$ cat src/rtl/rs.sv
// Unified reservation station: holds dispatched uops until their sources are
// ready, then issues the oldest ready uop through a registered output stage.
package rs_pkg;
  localparam int NUM_SOURCES = 2;
  localparam int PRF_W       = 6;
  localparam int ROB_W       = 7;

  typedef logic [PRF_W-1:0] t_prf_id;
  typedef logic [ROB_W-1:0] t_rob_id;
  typedef logic [1:0]       t_opreg_type;

  localparam t_opreg_type OPREG_NONE = 2'd0;
  localparam t_opreg_type OPREG_GPR  = 2'd1;

  typedef struct packed {
    logic [15:0]                      uinstr;
    t_opreg_type [NUM_SOURCES-1:0]    src_type;
    t_prf_id     [NUM_SOURCES-1:0]    psrc;
    t_prf_id                          pdst;
    t_rob_id                          robid;
  } t_disp_pkt;

  typedef struct packed {
    logic    valid;
    t_rob_id robid;
  } t_nuke_pkt;
endpackage

module rs_chk #(
  parameter int NUM_ENTRIES = 8
) (
  input logic                               clk,
  input logic                               reset,
  input logic                               disp_valid,
  input logic                               stall,
  input logic [NUM_ENTRIES-1:0]             sel,
  input logic [NUM_ENTRIES-1:0]             valid,
  input logic [NUM_ENTRIES*NUM_ENTRIES-1:0] age_flat
);
  // Protocol and structural invariants of the station.
  always_ff @(posedge clk) begin
    if (!reset) begin
      assert (!(disp_valid && stall)) else $error("rs: dispatch while stalled");
      assert ($onehot0(sel)) else $error("rs: more than one entry selected");
      for (int i = 0; i < NUM_ENTRIES; i++) begin
        for (int j = 0; j < NUM_ENTRIES; j++) begin
          if (i != j && valid[i] && valid[j]) begin
            assert (age_flat[i*NUM_ENTRIES+j] != age_flat[j*NUM_ENTRIES+i])
              else $error("rs: age rows %0d/%0d not antisymmetric", i, j);
          end
        end
      end
    end
  end
endmodule

module rs
  import rs_pkg::*;
#(
  parameter int NUM_ENTRIES = 8,
  parameter int NUM_WAKEUPS = 2
) (
  input  logic                          clk,
  input  logic                          reset,
  input  t_nuke_pkt                     nuke_rb1,
  input  logic                          disp_valid_rs0,
  input  t_disp_pkt                     disp_pkt_rs0,
  input  logic [NUM_SOURCES-1:0]        disp_src_rdy_rs0,
  output logic                          rs_stall_rs0,
  input  logic [NUM_WAKEUPS-1:0]        wake_valid_ex,
  input  t_prf_id [NUM_WAKEUPS-1:0]     wake_pdst_ex,
  input  logic                          iss_ready_rs1,
  output logic                          iss_valid_rs1,
  output t_disp_pkt                     iss_pkt_rs1
);

  logic [NUM_ENTRIES-1:0] valid_q, valid_d;
  logic [NUM_SOURCES-1:0] src_rdy_q [NUM_ENTRIES];
  logic [NUM_SOURCES-1:0] src_rdy_d [NUM_ENTRIES];
  // age_q[i][j] set means entry j is older than entry i
  logic [NUM_ENTRIES-1:0] age_q [NUM_ENTRIES];
  logic [NUM_ENTRIES-1:0] age_d [NUM_ENTRIES];
  t_disp_pkt              pkt_q [NUM_ENTRIES];
  logic                   iss_valid_q, iss_valid_d;
  t_disp_pkt              iss_pkt_q;

  logic [NUM_ENTRIES-1:0] ready_s, sel_s, free_s, alloc_vec_s;
  logic [NUM_SOURCES-1:0] disp_rdy_s;
  logic                   out_load_s, iss_load_s, alloc_s;
  t_disp_pkt              sel_pkt_s;
  logic [NUM_ENTRIES*NUM_ENTRIES-1:0] age_flat_s;
  logic                   unused_s;

  function automatic logic tag_hit(input t_prf_id                  tag,
                                   input logic [NUM_WAKEUPS-1:0]   wv,
                                   input t_prf_id [NUM_WAKEUPS-1:0] wt);
    logic hit;
    hit = 1'b0;
    for (int k = 0; k < NUM_WAKEUPS; k++) begin
      hit = hit | (wv[k] & (wt[k] == tag));
    end
    return hit;
  endfunction

  assign rs_stall_rs0  = &valid_q;
  assign iss_valid_rs1 = iss_valid_q;
  assign iss_pkt_rs1   = iss_pkt_q;
  assign unused_s      = ^nuke_rb1.robid;

  assign out_load_s  = ~iss_valid_q | iss_ready_rs1;
  assign iss_load_s  = out_load_s & (|sel_s);
  assign free_s      = out_load_s ? sel_s : '0;
  assign alloc_s     = disp_valid_rs0 & ~rs_stall_rs0 & ~nuke_rb1.valid;
  // Lowest clear bit of valid_q; wraps to zero when full.
  assign alloc_vec_s = {NUM_ENTRIES{alloc_s}} & ~valid_q &
                       (valid_q + {{(NUM_ENTRIES-1){1'b0}}, 1'b1});

  // Readiness and oldest-ready select, all from flopped state.
  always_comb begin
    sel_pkt_s = '0;
    for (int i = 0; i < NUM_ENTRIES; i++) begin
      ready_s[i] = valid_q[i] & (&src_rdy_q[i]);
    end
    for (int i = 0; i < NUM_ENTRIES; i++) begin
      sel_s[i]  = ready_s[i] & ~(|(age_q[i] & ready_s));
      sel_pkt_s = sel_s[i] ? pkt_q[i] : sel_pkt_s;
    end
  end

  // Source readiness of the uop being written, including same-cycle bypass.
  always_comb begin
    for (int s = 0; s < NUM_SOURCES; s++) begin
      disp_rdy_s[s] = disp_src_rdy_rs0[s]
                    | tag_hit(disp_pkt_rs0.psrc[s], wake_valid_ex, wake_pdst_ex)
                    | (disp_pkt_rs0.src_type[s] == OPREG_NONE);
    end
  end

  // Next-state for entry valids, source readiness, age matrix and issue valid.
  always_comb begin
    for (int i = 0; i < NUM_ENTRIES; i++) begin
      for (int s = 0; s < NUM_SOURCES; s++) begin
        src_rdy_d[i][s] = alloc_vec_s[i] ? disp_rdy_s[s]
                        : (src_rdy_q[i][s]
                           | tag_hit(pkt_q[i].psrc[s], wake_valid_ex, wake_pdst_ex));
      end
      age_d[i] = alloc_vec_s[i] ? (valid_q & ~free_s) : (age_q[i] & ~free_s);
    end
    if (nuke_rb1.valid) begin
      valid_d     = '0;
      iss_valid_d = 1'b0;
      for (int i = 0; i < NUM_ENTRIES; i++) begin
        age_d[i] = '0;
      end
    end else begin
      valid_d     = (valid_q & ~free_s) | alloc_vec_s;
      iss_valid_d = out_load_s ? (|sel_s) : iss_valid_q;
    end
  end

  // Control state with asynchronous reset.
  always_ff @(posedge clk or posedge reset) begin
    if (reset) begin
      valid_q     <= '0;
      iss_valid_q <= 1'b0;
      for (int i = 0; i < NUM_ENTRIES; i++) begin
        src_rdy_q[i] <= '0;
        age_q[i]     <= '0;
      end
    end else begin
      valid_q     <= valid_d;
      iss_valid_q <= iss_valid_d;
      for (int i = 0; i < NUM_ENTRIES; i++) begin
        src_rdy_q[i] <= src_rdy_d[i];
        age_q[i]     <= age_d[i];
      end
    end
  end

  // Payload flops carry no reset; they are qualified by the valids.
  always_ff @(posedge clk) begin
    for (int i = 0; i < NUM_ENTRIES; i++) begin
      if (alloc_vec_s[i]) pkt_q[i] <= disp_pkt_rs0;
    end
    if (iss_load_s) iss_pkt_q <= sel_pkt_s;
  end

  // Flattened age matrix for the invariant checker.
  always_comb begin
    for (int i = 0; i < NUM_ENTRIES; i++) begin
      age_flat_s[i*NUM_ENTRIES +: NUM_ENTRIES] = age_q[i];
    end
  end

  rs_chk #(.NUM_ENTRIES(NUM_ENTRIES)) u_chk (
    .clk        (clk),
    .reset      (reset),
    .disp_valid (disp_valid_rs0),
    .stall      (rs_stall_rs0),
    .sel        (sel_s),
    .valid      (valid_q),
    .age_flat   (age_flat_s)
  );

endmodule

$ cat config.mk
export PLATFORM = asap7
export DESIGN_NAME = rs
export DESIGN_NICKNAME = d
export VERILOG_FILES = /design/src/rtl/rs.sv
export SDC_FILE = /design/constraint.sdc
export NUM_CORES = 1
export LEC_CHECK = 0
export ABC_AREA = 1
export BUFFER_PORTS_ARGS = -buffer_cell BUFx2_ASAP7_75t_R
export CELL_PAD_IN_SITES_DETAIL_PLACEMENT = 1
export CELL_PAD_IN_SITES_GLOBAL_PLACEMENT = 1
export CORE_MARGIN = 1
export CORE_UTILIZATION = 45
export CORNER = BC
export DETAILED_ROUTE_END_ITERATION = 7
export HOLD_SLACK_MARGIN = 2.0
export PLACE_DENSITY_LB_ADDON = 0.15
export SYNTH_ARGS = -nofsm -noshare
export SYNTH_HDL_FRONTEND = slang
export SYNTH_SLANG_ARGS = --single-unit
$ cat constraint.sdc
# times in ps, capacitances in fF
create_clock -name clk -period 270 [get_ports clk]
set_input_delay 40.5 -clock clk [delete_from_list [all_inputs] [get_ports clk]]
set_output_delay 40.5 -clock clk [all_outputs]
set_load 1 [all_outputs]
## Word level (Yosys, flattened, before mapping)

Memories as Yosys holds them, arrays and structs flattened.
Index checks and enable logic that the tools add are counted.

- Bits in registers: 134
- Memory bits (writable): 360
- Output and inout port bits: 47
- Memories kept: 1

- Add/subtract/negate cells: 1
- Equal/unequal tests: 36
- Mux-type cells: 74
- Bitwise gates (word level): 127
- Reductions and logical operators: 28

Memory list:

| name | words | bits a word | rd ports | clocked after memory_dff | write ports | line | source |
|---|---|---|---|---|---|---|---|
| pkt_q | 8 | 45 | 8 | 0 | 1 | 83 | `t_disp_pkt pkt_q [NUM_ENTRIES];` |

Operator list:

| kind | count |
|---|---|
| 2-to-1 mux 45 bit | 15 |
| OR reduction 45 bit | 7 |
| equality test 6 bit | 36 |
| AND 8 bit | 19 |
| 2-to-1 mux 8 bit | 10 |
| OR reduction 8 bit | 9 |
| 2-to-1 mux 64 bit | 1 |
| AND 1 bit | 55 |
| 2-to-1 mux 1 bit | 41 |
| OR 1 bit | 39 |
| 2-to-1 mux 3 bit | 7 |
| NOT 8 bit | 2 |
| AND reduction 2 bit | 8 |
| NOT 1 bit | 11 |
| adder 8 x 1 -> 8 bit, second input constant | 1 |
| OR 8 bit | 1 |
| AND reduction 8 bit | 1 |
| zero test 2 bit | 2 |
| nonzero test 2 bit | 1 |

## Logic depth before layout (Yosys ltp)

Gate-level depths: netlist of the first run.

- Depth in word-level cells: 16
- Depth in mapped cells: 15
- Mapped depth without buffers: 13

## Worst setup path after synthesis of the first run

OpenSTA, ideal clock, no wires.

- Kind: flip-flop to flip-flop
- Start: reg valid_q[0]
- End: reg age_q (netlist bit age_flat_s[39])
- Library setup time: 14.7 ps
- Arrival: 263.7 ps
- Required time: 255.3 ps
- Slack: -8.4 ps
- Cell stages (with the launch flop): 11
- Buffers on the path: 3
- Period minus slack after synthesis: 278.4 ps
- Cells stage by stage: DFFASRHQNx1 > NOR2x1 > AND4x1 > AND2x2 > NAND2x1 > OA21x2 > BUFx3 > NAND2x1 > BUFx2 > BUFx2 > OA21x2

RTL lines:

| what | line | source |
|---|---|---|
| start: declaration | 77 | `logic [NUM_ENTRIES-1:0] valid_q, valid_d;` |
| start signal: assignment | 171 | `valid_q <= valid_d;` |
| end signal: indexed assignment | 175 | `age_q[i] <= age_d[i];` |
| end: declaration | 81 | `logic [NUM_ENTRIES-1:0] age_q [NUM_ENTRIES];` |

## Worst setup path after layout of the first run

- Start: reg valid_q[3]
- End: mem pkt_q[0][77] (netlist bit)

- Cells in the longest elaborated chain, start to end: 16
- Elaborated cells on any way between the ends: 51

RTL lines:

| what | line | source |
|---|---|---|
| AND reduction 8 bit | 105 | `assign rs_stall_rs0 = &valid_q;` |
| NOT 1 bit | 113 | `assign alloc_s = disp_valid_rs0 & ~rs_stall_rs0 & ~nuke_rb1.valid;` |
| AND 1 bit (2 in series) | 113 |  |
| AND 8 bit | 115 | `assign alloc_vec_s = {NUM_ENTRIES{alloc_s}} & ~valid_q &` |
| AND 8 bit (*) | 115 |  |
| 2-to-1 mux 1 bit | 183 | `if (alloc_vec_s[i]) pkt_q[i] <= disp_pkt_rs0;` |
| 2-to-1 mux 1 bit (not written as such) | 183 |  |
| OR reduction 45 bit (no source line) | -- |  |
| 2-to-1 mux 3 bit (no source line) or 2-to-1 mux 1 bit (tied branches) (7 in series) | -- |  |
| end: declaration | 83 |  |

Mark *: on every way between the ends. The rest lies on a longest branch, timed or not.

==> results of run 1 <==
-- cell type report --
type | count | area [sq um] | share of cell area
repair buffers | 629 | 67.96 | 0.1394
tie cells | 89 | 3.893 | 0.007986
multi-input cells | 2057 | 222.1 | 0.4556
inverters | 462 | 20.67 | 0.04241
flip-flops and latches | 494 | 151.8 | 0.3115
repair inverters | 2 | 0.2333 | 0.0004786
clock buffers | 43 | 11.46 | 0.02351
well taps | 276 | 8.048 | 0.01651
clock inverters | 8 | 1.268 | 0.002602
-- power groups by stage --
stage | combinational (mW) | clock [mW] | sequential [mW]
finish | 1.85 | 2.29 | 3.23
global route | 1.91 | 2.37 | 3.24
CTS | 1.71 | 2.30 | 3.22
detailed placement | 1.58 | 0 | 3.31
global placement | 1.56 | 0 | 3.31
floorplan | 1.21 | 0 | 3.29
-- cell families (layout without fill, tap and decap cells) --
group | after synthesis | in the layout | share of synthesized area
flip-flops | 494 | 494 | 0.3771
other | 1 | 89 | 0.0001086
AND/OR/NAND/NOR | 813 | 813 | 0.1936
XOR/XNOR | 94 | 94 | 0.03744
AO/OA/AOI/OAI | 1150 | 1150 | 0.3012
buffers and inverters | 673 | 1144 | 0.09052
-- metal layers --
| layer | GRT usage | part of all wire | wire (um) | up-vias |
|---|---|---|---|---|
| M5 | 0.02390 | 0.026 | 314 | 2 |
| M1 | - | - | - | 11510 |
| M4 | 0.01901 | 0.093 | 1125 | 238 |
| M3 | 0.2831 | 0.50 | 6072 | 1796 |
| M7 | 0 | 0 | 0 | - |
| M2 | 0.3216 | 0.38 | 4547 | 18060 |
| M6 | 0 | 0 | 0 | 0 |
-- how the worst max path moves through the flow --
stage	to	startpoint	slack [ps]	cells after the start
6_report	pkt_q[0][77]	valid_q[3]	-23	13
2_1_floorplan	iss_pkt_rs1[14]	valid_q[0]	-0.6	13
5_1_grt	pkt_q[0][77]	valid_q[3]	-24	13
3_3_place_gp	pkt_q[0][128]	valid_q[0]	-17	12
4_1_cts	rs_stall_rs0	valid_q[3]	-22	8
3_5_place_dp	pkt_q[0][133]	valid_q[0]	-19	12
-- critical path: stages (launching register included) --
cell and delay (ps):
DFFASRHQNx1 50, BUFx3 20, INVx2 6, AND4x1 28, AND2x2 19, NAND2x1 8
OA21x2 23, BUFx6f 16, BUFx6f 14, NAND2x2 19, BUFx6f 24, BUFx12f 19
NOR2x2 8, AO21x1 17
-- repair_timing --
action / CTS / global route
gates resized for setup: 94 / 234
hold endpoints to repair: 296 / 1
setup buffers: 17 / 30
hold buffers: 142 / 1
setup endpoints to repair: 196 / 294
cloned: 5 / 30
pin swaps: 50 / 30
-- cells in the mapped netlist (all sizes together), types with 35 or more instances --
cell / n / area (sq um)
INV: 462 / 20.30
NOR2: 448 / 39.54
AO21: 442 / 38.67
DFFHQN: 405 / 118.1
OAI21: 331 / 38.61
BUF: 211 / 16.15
NAND2: 183 / 16.42
OA21: 137 / 13.98
AOI21: 123 / 14.35
DFFASRHQN: 89 / 33.74
AO22: 74 / 9.710
NAND3: 69 / 11.07
XNOR2: 64 / 10.26
AND3: 35 / 3.062
-- sequential cells by signal (all words and copies together), names as in the netlist --
name and count:
valid_q 8, iss_pkt_rs1 45, age_flat_s 64, iss_valid_rs1 1
pkt_q 360, src_rdy_q 16
==> impl_metrics.env, run 1 <==
export IMPL_routabilityCongestion=0.6095
export IMPL_fin_worst_skew_ps=9.180
export IMPL_fin_area_sq_um=487.5
export IMPL_r2r_start="valid_q[3]"
export IMPL_cts_made_buffers=28
export IMPL_synthDistinctLibCells=37
export IMPL_core_area_sq_um=886.9
export IMPL_layout_commonest_cell="INVx1"
export IMPL_grtUsageTotal=0.1337
export IMPL_fp_dieW_um=31.91
export IMPL_ys_async_sr_fraction=0.1802
export IMPL_synthCells=3225
export IMPL_vdd_drop_max_mv=8.312
export IMPL_clkTransAtPathRegs_ps=16
export IMPL_synthToLayoutAreaGrowth_pct=21.06
export IMPL_total_power_mw=7.362
export IMPL_synth_ff_type="DFFHQNx1"
export IMPL_viasPerCell=7.786
export IMPL_fp_dieH_um=31.91
export IMPL_dp_slack_ps=-19.35
export IMPL_cts_tree="done"
export IMPL_hold_ws_ps=4.784
export IMPL_via_count=31610
export IMPL_synth_area_sq_um=402.7
export IMPL_grt_pass1_wl_um=16880
export IMPL_dp_cells=3786
export IMPL_fill_cells=6120
export IMPL_yosysWarnings=1
export IMPL_slew_viol_final=20
export IMPL_ant_nets=0
export IMPL_fin_setup_tns_ps=-1882
export IMPL_drt_wl_total_um=12060
export IMPL_finalNonFillerCells=4060
export IMPL_row_count=110
export IMPL_initial_utilization=0.4540
export IMPL_path_class="reg -> reg"
export IMPL_nets=3836
export IMPL_dp_hpwl_um=8263
export IMPL_drtIter0Drc=509
export IMPL_clockBufferDepth=3
export IMPL_cp_max_fo=7
export IMPL_cts_sinks=494
export IMPL_synth_area_per_cell_sq_um=0.1249
export IMPL_yosysSeqAreaShare=0.3771
export IMPL_htreeDepth=1
export IMPL_dieArea_sq_mm=0.001018
export IMPL_final_cell_mix="INVx1 (446), AO21x1 (442), DFFHQNx1 (405)"
export IMPL_grt_start_max_net_pins=90
export IMPL_n_antenna_cell=0
export IMPL_worst_r2r_cell_count=13
export IMPL_violations="max-slew violations, negative setup slack"
export IMPL_fin_util=0.5496
export IMPL_setup_violations=192
export IMPL_swShare=0.3023
export IMPL_clockRootBuffer="BUFx8"
export IMPL_power_share_clock=0.310
export IMPL_drc=0
export IMPL_fin_crit_sh=1.084
export IMPL_endpoint_kind="register"
export IMPL_r2r_end="pkt_q[0][77]"
export IMPL_rsz0062_at_grt="true"
export IMPL_crit_required_ps=339
export IMPL_comb_power_share=0.251
export IMPL_fin_crit_ps=292.7
export IMPL_drt_pass1_iterations=4
export IMPL_pin_count=120
export IMPL_hold_path_class="in -> async"
export IMPL_grt_remaining_overflow=0
export IMPL_power_leakage_nw=351.2
export IMPL_start_kind="register"
export IMPL_status="finished with violations"
export IMPL_rrSetupSlack_ps=-23
export IMPL_intPower_mw=5.136
export IMPL_timing_fmax_mhz=3416
export IMPL_maxCapViolCount=0
export IMPL_io_buffers=112
export IMPL_clk_latency_ps=79
export IMPL_grt_pass1_vias=28890
export IMPL_power_density_mw_per_mm2=15100
export IMPL_drive_gt1_frac=0.2936
export IMPL_worstMarginPinSlew_ps=333.2
export IMPL_avgRoutedWirePerCell_um=2.970
export IMPL_setup_ws_ps=-22.73
export IMPL_synth_seq_cells=494
export IMPL_hold_violations=0
export IMPL_slew_headroom=-0.04124
export IMPL_seqPwrFrac=0.439
export IMPL_switchingPower_mw=2.226
export IMPL_arrival_ps=362
export IMPL_dpl_cell_area_sq_um=439.0
No activity file was read; power rests on OpenSTA's default activity.
==> run 2, diff against run 1 <==
Settings changed: ABC_AREA 1 to not set, CAP_MARGIN set to 25, CORE_UTILIZATION 45 to 46, PLACE_DENSITY_LB_ADDON 0.15 to 0.05.
==> run 2 against run 1 <==
The flow finishes with violations (negative setup slack). Final area decreased by 12%. Routed wire length fell by 10%. Die area down 8.7%. Maximum frequency up 2.4%. Synthesized area down 7.3%. Clock power fell by 4%. Critical path type unchanged. Largest power group unchanged.
==> impl_metrics.env, run 2 <==
export IMPL_grt_pass1_vias=25560
export IMPL_cpLargestDelayFamily="simple AND/OR/NAND/NOR gates"
export IMPL_start_kind="register"
export IMPL_drt_wl_total_um=10840
export IMPL_hold_ws_ps=5.650
export IMPL_cp_max_fo=7
export IMPL_worstMarginPinSlew_ps=176.9
export IMPL_wl_m2_um=4259
export IMPL_yosysWarnings=1
export IMPL_core_area_sq_um=806.8
export IMPL_setup_violations=80
export IMPL_final_cell_mix="AO21x1 (472), DFFHQNx1 (405), BUFx2 (253)"
export IMPL_power_density_mw_per_mm2=17450
export IMPL_rsz0062_at_grt="true"
export IMPL_synth_area_per_cell_sq_um=0.1370
export IMPL_slew_viol_final=0
export IMPL_grt_start_max_net_pins=90
export IMPL_vdd_drop_max_mv=9.076
export IMPL_crit_chain="OR3x1, OR4x1, OR2x2, BUFx6f, BUFx6f, OAI21x1, BUFx3, OR4x2, BUFx6f, AND3x1, AO21x1"
export IMPL_fin_setup_tns_ps=-596.8
export IMPL_synth_commonest_cells="AO21x1 (473), DFFHQNx1 (405), NOR2x1 (239), INVx1 (220), BUFx2 (214)"
export IMPL_endpoint_kind="register"
export IMPL_synth_most_common_cell="AO21x1"
export IMPL_clkTransAtPathRegs_ps=16
export IMPL_dieArea_sq_um=929.6
export IMPL_slowest_delay_ps=51
export IMPL_fp_dieW_um=30.49
export IMPL_violations="negative setup slack"
export IMPL_synthCells=2726
export IMPL_synth_area_leaders="DFFHQNx1 (32%), AO21x1 (11%), DFFASRHQNx1 (9.0%), XOR2x2 (7.9%), NOR2x1 (5.6%)"
export IMPL_drtIter0Drc=485
export IMPL_maxCapViolCount=0
export IMPL_wl_m3_um=5523
export IMPL_timing_fmax_mhz=3498
export IMPL_n_antenna_cell=0
export IMPL_yosysTopAreaCell="DFFHQNx1"
export IMPL_synthDistinctLibCells=39
export IMPL_ant_nets=0
export IMPL_crit_required_ps=332
export IMPL_path_class="reg -> reg"
export IMPL_power_leakage_nw=295.3
export IMPL_pin_count=120
export IMPL_crit_top_cell="BUFx6f"
export IMPL_largest_reg_flops=360
export IMPL_grt_remaining_overflow=0
export IMPL_dp_hpwl_um=7283
export IMPL_fill_cells=5278
export IMPL_clockBufferDepth=3
export IMPL_hold_path_class="in -> reg"
export IMPL_crit_slowest_cell="DFFASRHQNx1"
export IMPL_synth_ff_type="DFFHQNx1"
export IMPL_synthToLayoutAreaGrowth_pct=14.79
export IMPL_drt_pass1_iterations=4
export IMPL_layout_commonest_cell="AO21x1"
export IMPL_avgRoutedWirePerCell_um=3.210
export IMPL_fin_crit_ps=285.9
export IMPL_drive_gt1_frac=0.3421
export IMPL_cts_made_buffers=28
export IMPL_row_count=105
export IMPL_drc=0
export IMPL_initial_utilization=0.4628
export IMPL_hold_violations=0
export IMPL_cts_sinks=494
export IMPL_arrival_ps=348
export IMPL_routabilityCongestion=0.6006
export IMPL_wl_m4_um=828
export IMPL_regMostFlops="pkt_q"
export IMPL_htreeDepth=1
export IMPL_synth_seq_cells=494
export IMPL_fp_dieH_um=30.49
export IMPL_clockRootBuffer="BUFx8"
export IMPL_viasPerCell=8.219
export IMPL_cts_tree="done"
export IMPL_yosysSeqAreaShare=0.4067
export IMPL_nets=3165
export IMPL_path_buf_inv=4
export IMPL_status="finished with violations"
export IMPL_synth_top_cell_area_share=0.3163
export IMPL_clk_latency_ps=80
export IMPL_io_buffers=112
export IMPL_ys_async_sr_fraction=0.1802
export IMPL_fin_crit_sh=1.059
export IMPL_setup_ws_ps=-15.88
export IMPL_fin_worst_skew_ps=10.02
export IMPL_via_count=27750
export IMPL_slew_headroom=0.4470
export IMPL_grtUsageTotal=0.1356
export IMPL_grt_pass1_wl_um=15600
export IMPL_synth_area_sq_um=373.4
-- run 2: routing by layer --
metal	track usage	share of wire	vias up
M7	0	0	-
M6	0	0	0
M5	0.01984	0.021	0
M3	0.2931	0.51	1439
M4	0.01761	0.076	179
M1	-	-	10010
M2	0.3236	0.39	16120
-- run 2: what timing repair did --
item / 4_1_cts / 5_1_grt
endpoints found under the hold margin: 435 / 8
hold buffers: 133 / 4
cloned: 6 / 7
pin swaps: 8 / 56
setup buffers: 15 / 18
resized for setup: 49 / 44
setup endpoints to repair: 71 / 127
-- run 2: power by group --
part / switching, mW / leakage, nW / internal (mW)
Combinational: 0.827 / 216 / 1.04
Sequential: 0.290 / 67.8 / 3.13
Clock: 1.06 / 11.3 / 1.14
-- run 2: final timing paths --
path	startpoint	end	cells past startpoint	slack, ps
min in group asynchronous	reset	age_flat_s[8]	5	13
setup / recovery	valid_q[2]	age_flat_s[32]	11	-16
max in group asynchronous	reset	valid_q[5]	5	200
hold / removal	iss_ready_rs1	iss_valid_rs1	3	6
hold reg to reg	iss_pkt_rs1[22]	iss_pkt_rs1[22]	1	36
setup reg to reg	valid_q[2]	age_flat_s[32]	11	-16
-- run 2: metrics by stage --
| step | power (mW) | instance area, sq um | setup WS (ps) | utilization | cells |
|---|---|---|---|---|---|
| finish | 7.479 | 428.6 | -15.88 | 0.5313 | 3376 |
| global route | 7.655 | 428.6 | -17.70 | 0.5313 | 3376 |
| CTS | 7.461 | 424.2 | -15.58 | 0.5258 | 3351 |
| detailed placement | 5.228 | 397.9 | -13.84 | 0.4932 | 3146 |
| global placement | 5.204 | 397.9 | -11.64 | 0.4932 | 3146 |
| floorplan | 4.824 | 377.2 | 0.7990 | - | 2814 |
-- run 2: final cells by class --
cell class	count	area, sq um	area share
tie	89	3.893	0.009083
sequential	494	151.8	0.3543
tap	263	7.669	0.01789
inverter	220	9.652	0.02252
clock inverter	11	1.443	0.003368
multi-input combinational	1759	193.7	0.4520
clock buffer	40	10.63	0.02480
timing repair buffer	500	49.75	0.1161
-- run 2: cells by family (layout without fill, tap and decap cells) --
group	Yosys count	after routing	synth area share
buf+inv	472	771	0.07880
xor+xnor	211	211	0.09063
flops	494	494	0.4067
other cells	1	89	0.0001171
simple gates	634	634	0.1573
compound gates	914	914	0.2665
-- run 2: tightest hold or removal path, stage by stage --
cell     delay, ps
BUFx2           10
OR2x2           30
AOI21x1         14
==> run 3, diff against run 2 <==
Settings changed: CAP_MARGIN 25 to 20, CORE_MARGIN 1 to 1.5, HOLD_SLACK_MARGIN 2.0 to 12.0.
==> run 3 against run 2 <==
The run still ends with negative setup slack unresolved. Critical path depth shrank 2. Global-route usage fell by 1.2 points. Cell count increased by 3.3%. Maximum frequency decreased by 1.7%. Sequential power is essentially flat. Sequential share of layout area decreased by 1.3 points. Largest power group unchanged.
==> impl_metrics.env, run 3 (synthesis results as in run 2) <==
export IMPL_drive_gt1_frac=0.3666
export IMPL_drt_wl_total_um=11300
export IMPL_startpoint="valid_q[3]"
export IMPL_total_power_mw=7.508
export IMPL_grt_start_max_net_pins=35
export IMPL_cts_sinks=494
export IMPL_worst_r2r_cell_count=9
export IMPL_final_cell_mix="AO21x1 (472), DFFHQNx1 (405), BUFx2 (291)"
export IMPL_rsz0062_at_grt="true"
export IMPL_status="finished with violations"
export IMPL_start_kind="register"
export IMPL_crit_slowest_cell="DFFASRHQNx1"
export IMPL_via_count=28610
export IMPL_drt_pass1_iterations=6
export IMPL_n_antenna_cell=0
export IMPL_timing_fmax_mhz=3440
export IMPL_largest_reg_flops=360
export IMPL_fin_util=0.5517
export IMPL_fin_crit_sh=1.077
export IMPL_crit_top_cell="AO221x1"
export IMPL_vdd_drop_max_mv=10.14
export IMPL_row_count=105
export IMPL_pin_count=120
export IMPL_drc=0
export IMPL_violations="negative setup slack"
export IMPL_initial_utilization=0.4628
export IMPL_fin_area_sq_um=445.1
export IMPL_drtIter0Drc=546
export IMPL_grt_pass1_wl_um=15410
export IMPL_avgRoutedWirePerCell_um=3.240
export IMPL_clkTransAtPathRegs_ps=15
export IMPL_slew_headroom=0.7065
export IMPL_regMostFlops="pkt_q"
export IMPL_clockBufferDepth=3
export IMPL_crit_required_ps=339
export IMPL_power_leakage_nw=320.1
export IMPL_hold_path_class="in -> reg"
export IMPL_grt_pass1_vias=25460
export IMPL_dp_cells=3145
export IMPL_nets=3275
export IMPL_fp_dieH_um=31.49
export IMPL_cts_made_buffers=28
export IMPL_setup_ws_ps=-20.71
export IMPL_finalNonFillerCells=3487
export IMPL_setup_violations=161
export IMPL_layout_commonest_cell="AO21x1"
export IMPL_clk_latency_ps=80
export IMPL_dp_hpwl_um=7318
export IMPL_hold_depth=4
export IMPL_worstMarginPinSlew_ps=93.93
export IMPL_maxCapViolCount=0
export IMPL_dpl_cell_area_sq_um=398.4
export IMPL_crit_chain="BUFx3, OR4x1, AND5x1, AND2x4, BUFx6f, AO221x1, AO21x1, AO221x1, AO22x2"
export IMPL_slew_viol_final=0
export IMPL_worstHoldStart="iss_ready_rs1"
export IMPL_routabilityCongestion=0.5947
export IMPL_htreeDepth=1
export IMPL_dp_slack_ps=-13.57
export IMPL_cp_max_fo=33
export IMPL_grtUsageTotal=0.1236
export IMPL_path_class="reg -> reg"
export IMPL_clockRootBuffer="BUFx8"
export IMPL_hold_violations=0
export IMPL_ant_nets=0
export IMPL_slowest_delay_ps=58
export IMPL_grt_remaining_overflow=0
export IMPL_r2r_start="valid_q[3]"
export IMPL_fin_worst_skew_ps=11.58
export IMPL_core_area_sq_um=806.8
export IMPL_power_density_mw_per_mm2=16870
export IMPL_fp_dieW_um=31.49
export IMPL_dieArea_sq_um=991.6
export IMPL_fin_crit_ps=290.7
export IMPL_viasPerCell=8.204
export IMPL_endpoint_kind="register"
export IMPL_synthToLayoutAreaGrowth_pct=19.22
export IMPL_arrival_ps=360
export IMPL_io_buffers=112
export IMPL_cts_tree="done"
## run 3: cell count changes in the layout (fill, tap and decap cells not counted), moves of 4 or more
cell / change
BUFx4: +6
BUFx6f: +24
BUFx12f: +23
AND2x4: +7
BUFx2: +38
INVx3: +7
BUFx3: +6
AND3x4: +4
AND2x2: -7
## run 3: stage by stage
stage	setup TNS, ps	hold WS [ps]
after global placement	-239.0	35.58
final	-1445	13.27
after CTS	-277.5	12.66
after floorplan	0	34.30
after global routing	-1918	11.26
after detailed placement	-425.5	35.82
## run 3: timing repair
item                                    CTS  global route
hold buffers                            179             0
gates cloned                              8            38
pin swaps                                17            92
setup buffers                            22            49
resized for setup                        49           152
endpoints found under the setup margin   61           189
hold endpoints to repair                399             0
## run 3: layout make-up
type                    count  area [sq um]
fillers                  5388         361.6
repair buffers            607         65.20
multi-input cells        1762         195.1
well taps                 263         7.669
clock inverters            16         1.589
inverters                 220         9.667
tie cells                  89         3.893
clock buffers              36         10.19
flip-flops and latches    494         151.8
## run 3: worst max-delay path: cells and delay by family, from the launching register on
| kind | cells | cell delay (ps) |
|---|---|---|
| AO/OA/AOI/OAI | 4 | 94 |
| buffers and inverters | 2 | 39 |
| AND/OR/NAND/NOR | 3 | 65 |
| flip-flops | 1 | 58 |
## run 3: final timing paths
path / end / slack, ps
setup reg to reg: iss_pkt_rs1[44] / -21
max in group asynchronous: src_rdy_q[13] / 207
min in group asynchronous: src_rdy_q[10] / 17
hold reg to reg: iss_pkt_rs1[24] / 36
hold / removal: iss_valid_rs1 / 13
setup / recovery: iss_pkt_rs1[44] / -21
## run 3: per-layer routing
layer | part of all wire | GRT usage | vias up | wire, um
M5 | 0.024 | 0.01973 | 0 | 273
M3 | 0.51 | 0.2711 | 1539 | 5793
M6 | 0 | 0 | 0 | 0
M2 | 0.39 | 0.2888 | 16660 | 4381
M4 | 0.075 | 0.01524 | 180 | 848
M7 | 0 | 0 | - | 0
M1 | - | - | 10230 | -
## run 3: power breakdown
group          total, mW  switching (mW)  internal, mW
Combinational       1.90           0.839          1.06
Clock               2.18            1.07          1.11
Sequential          3.43           0.300          3.13
Total               7.51            2.21          5.30
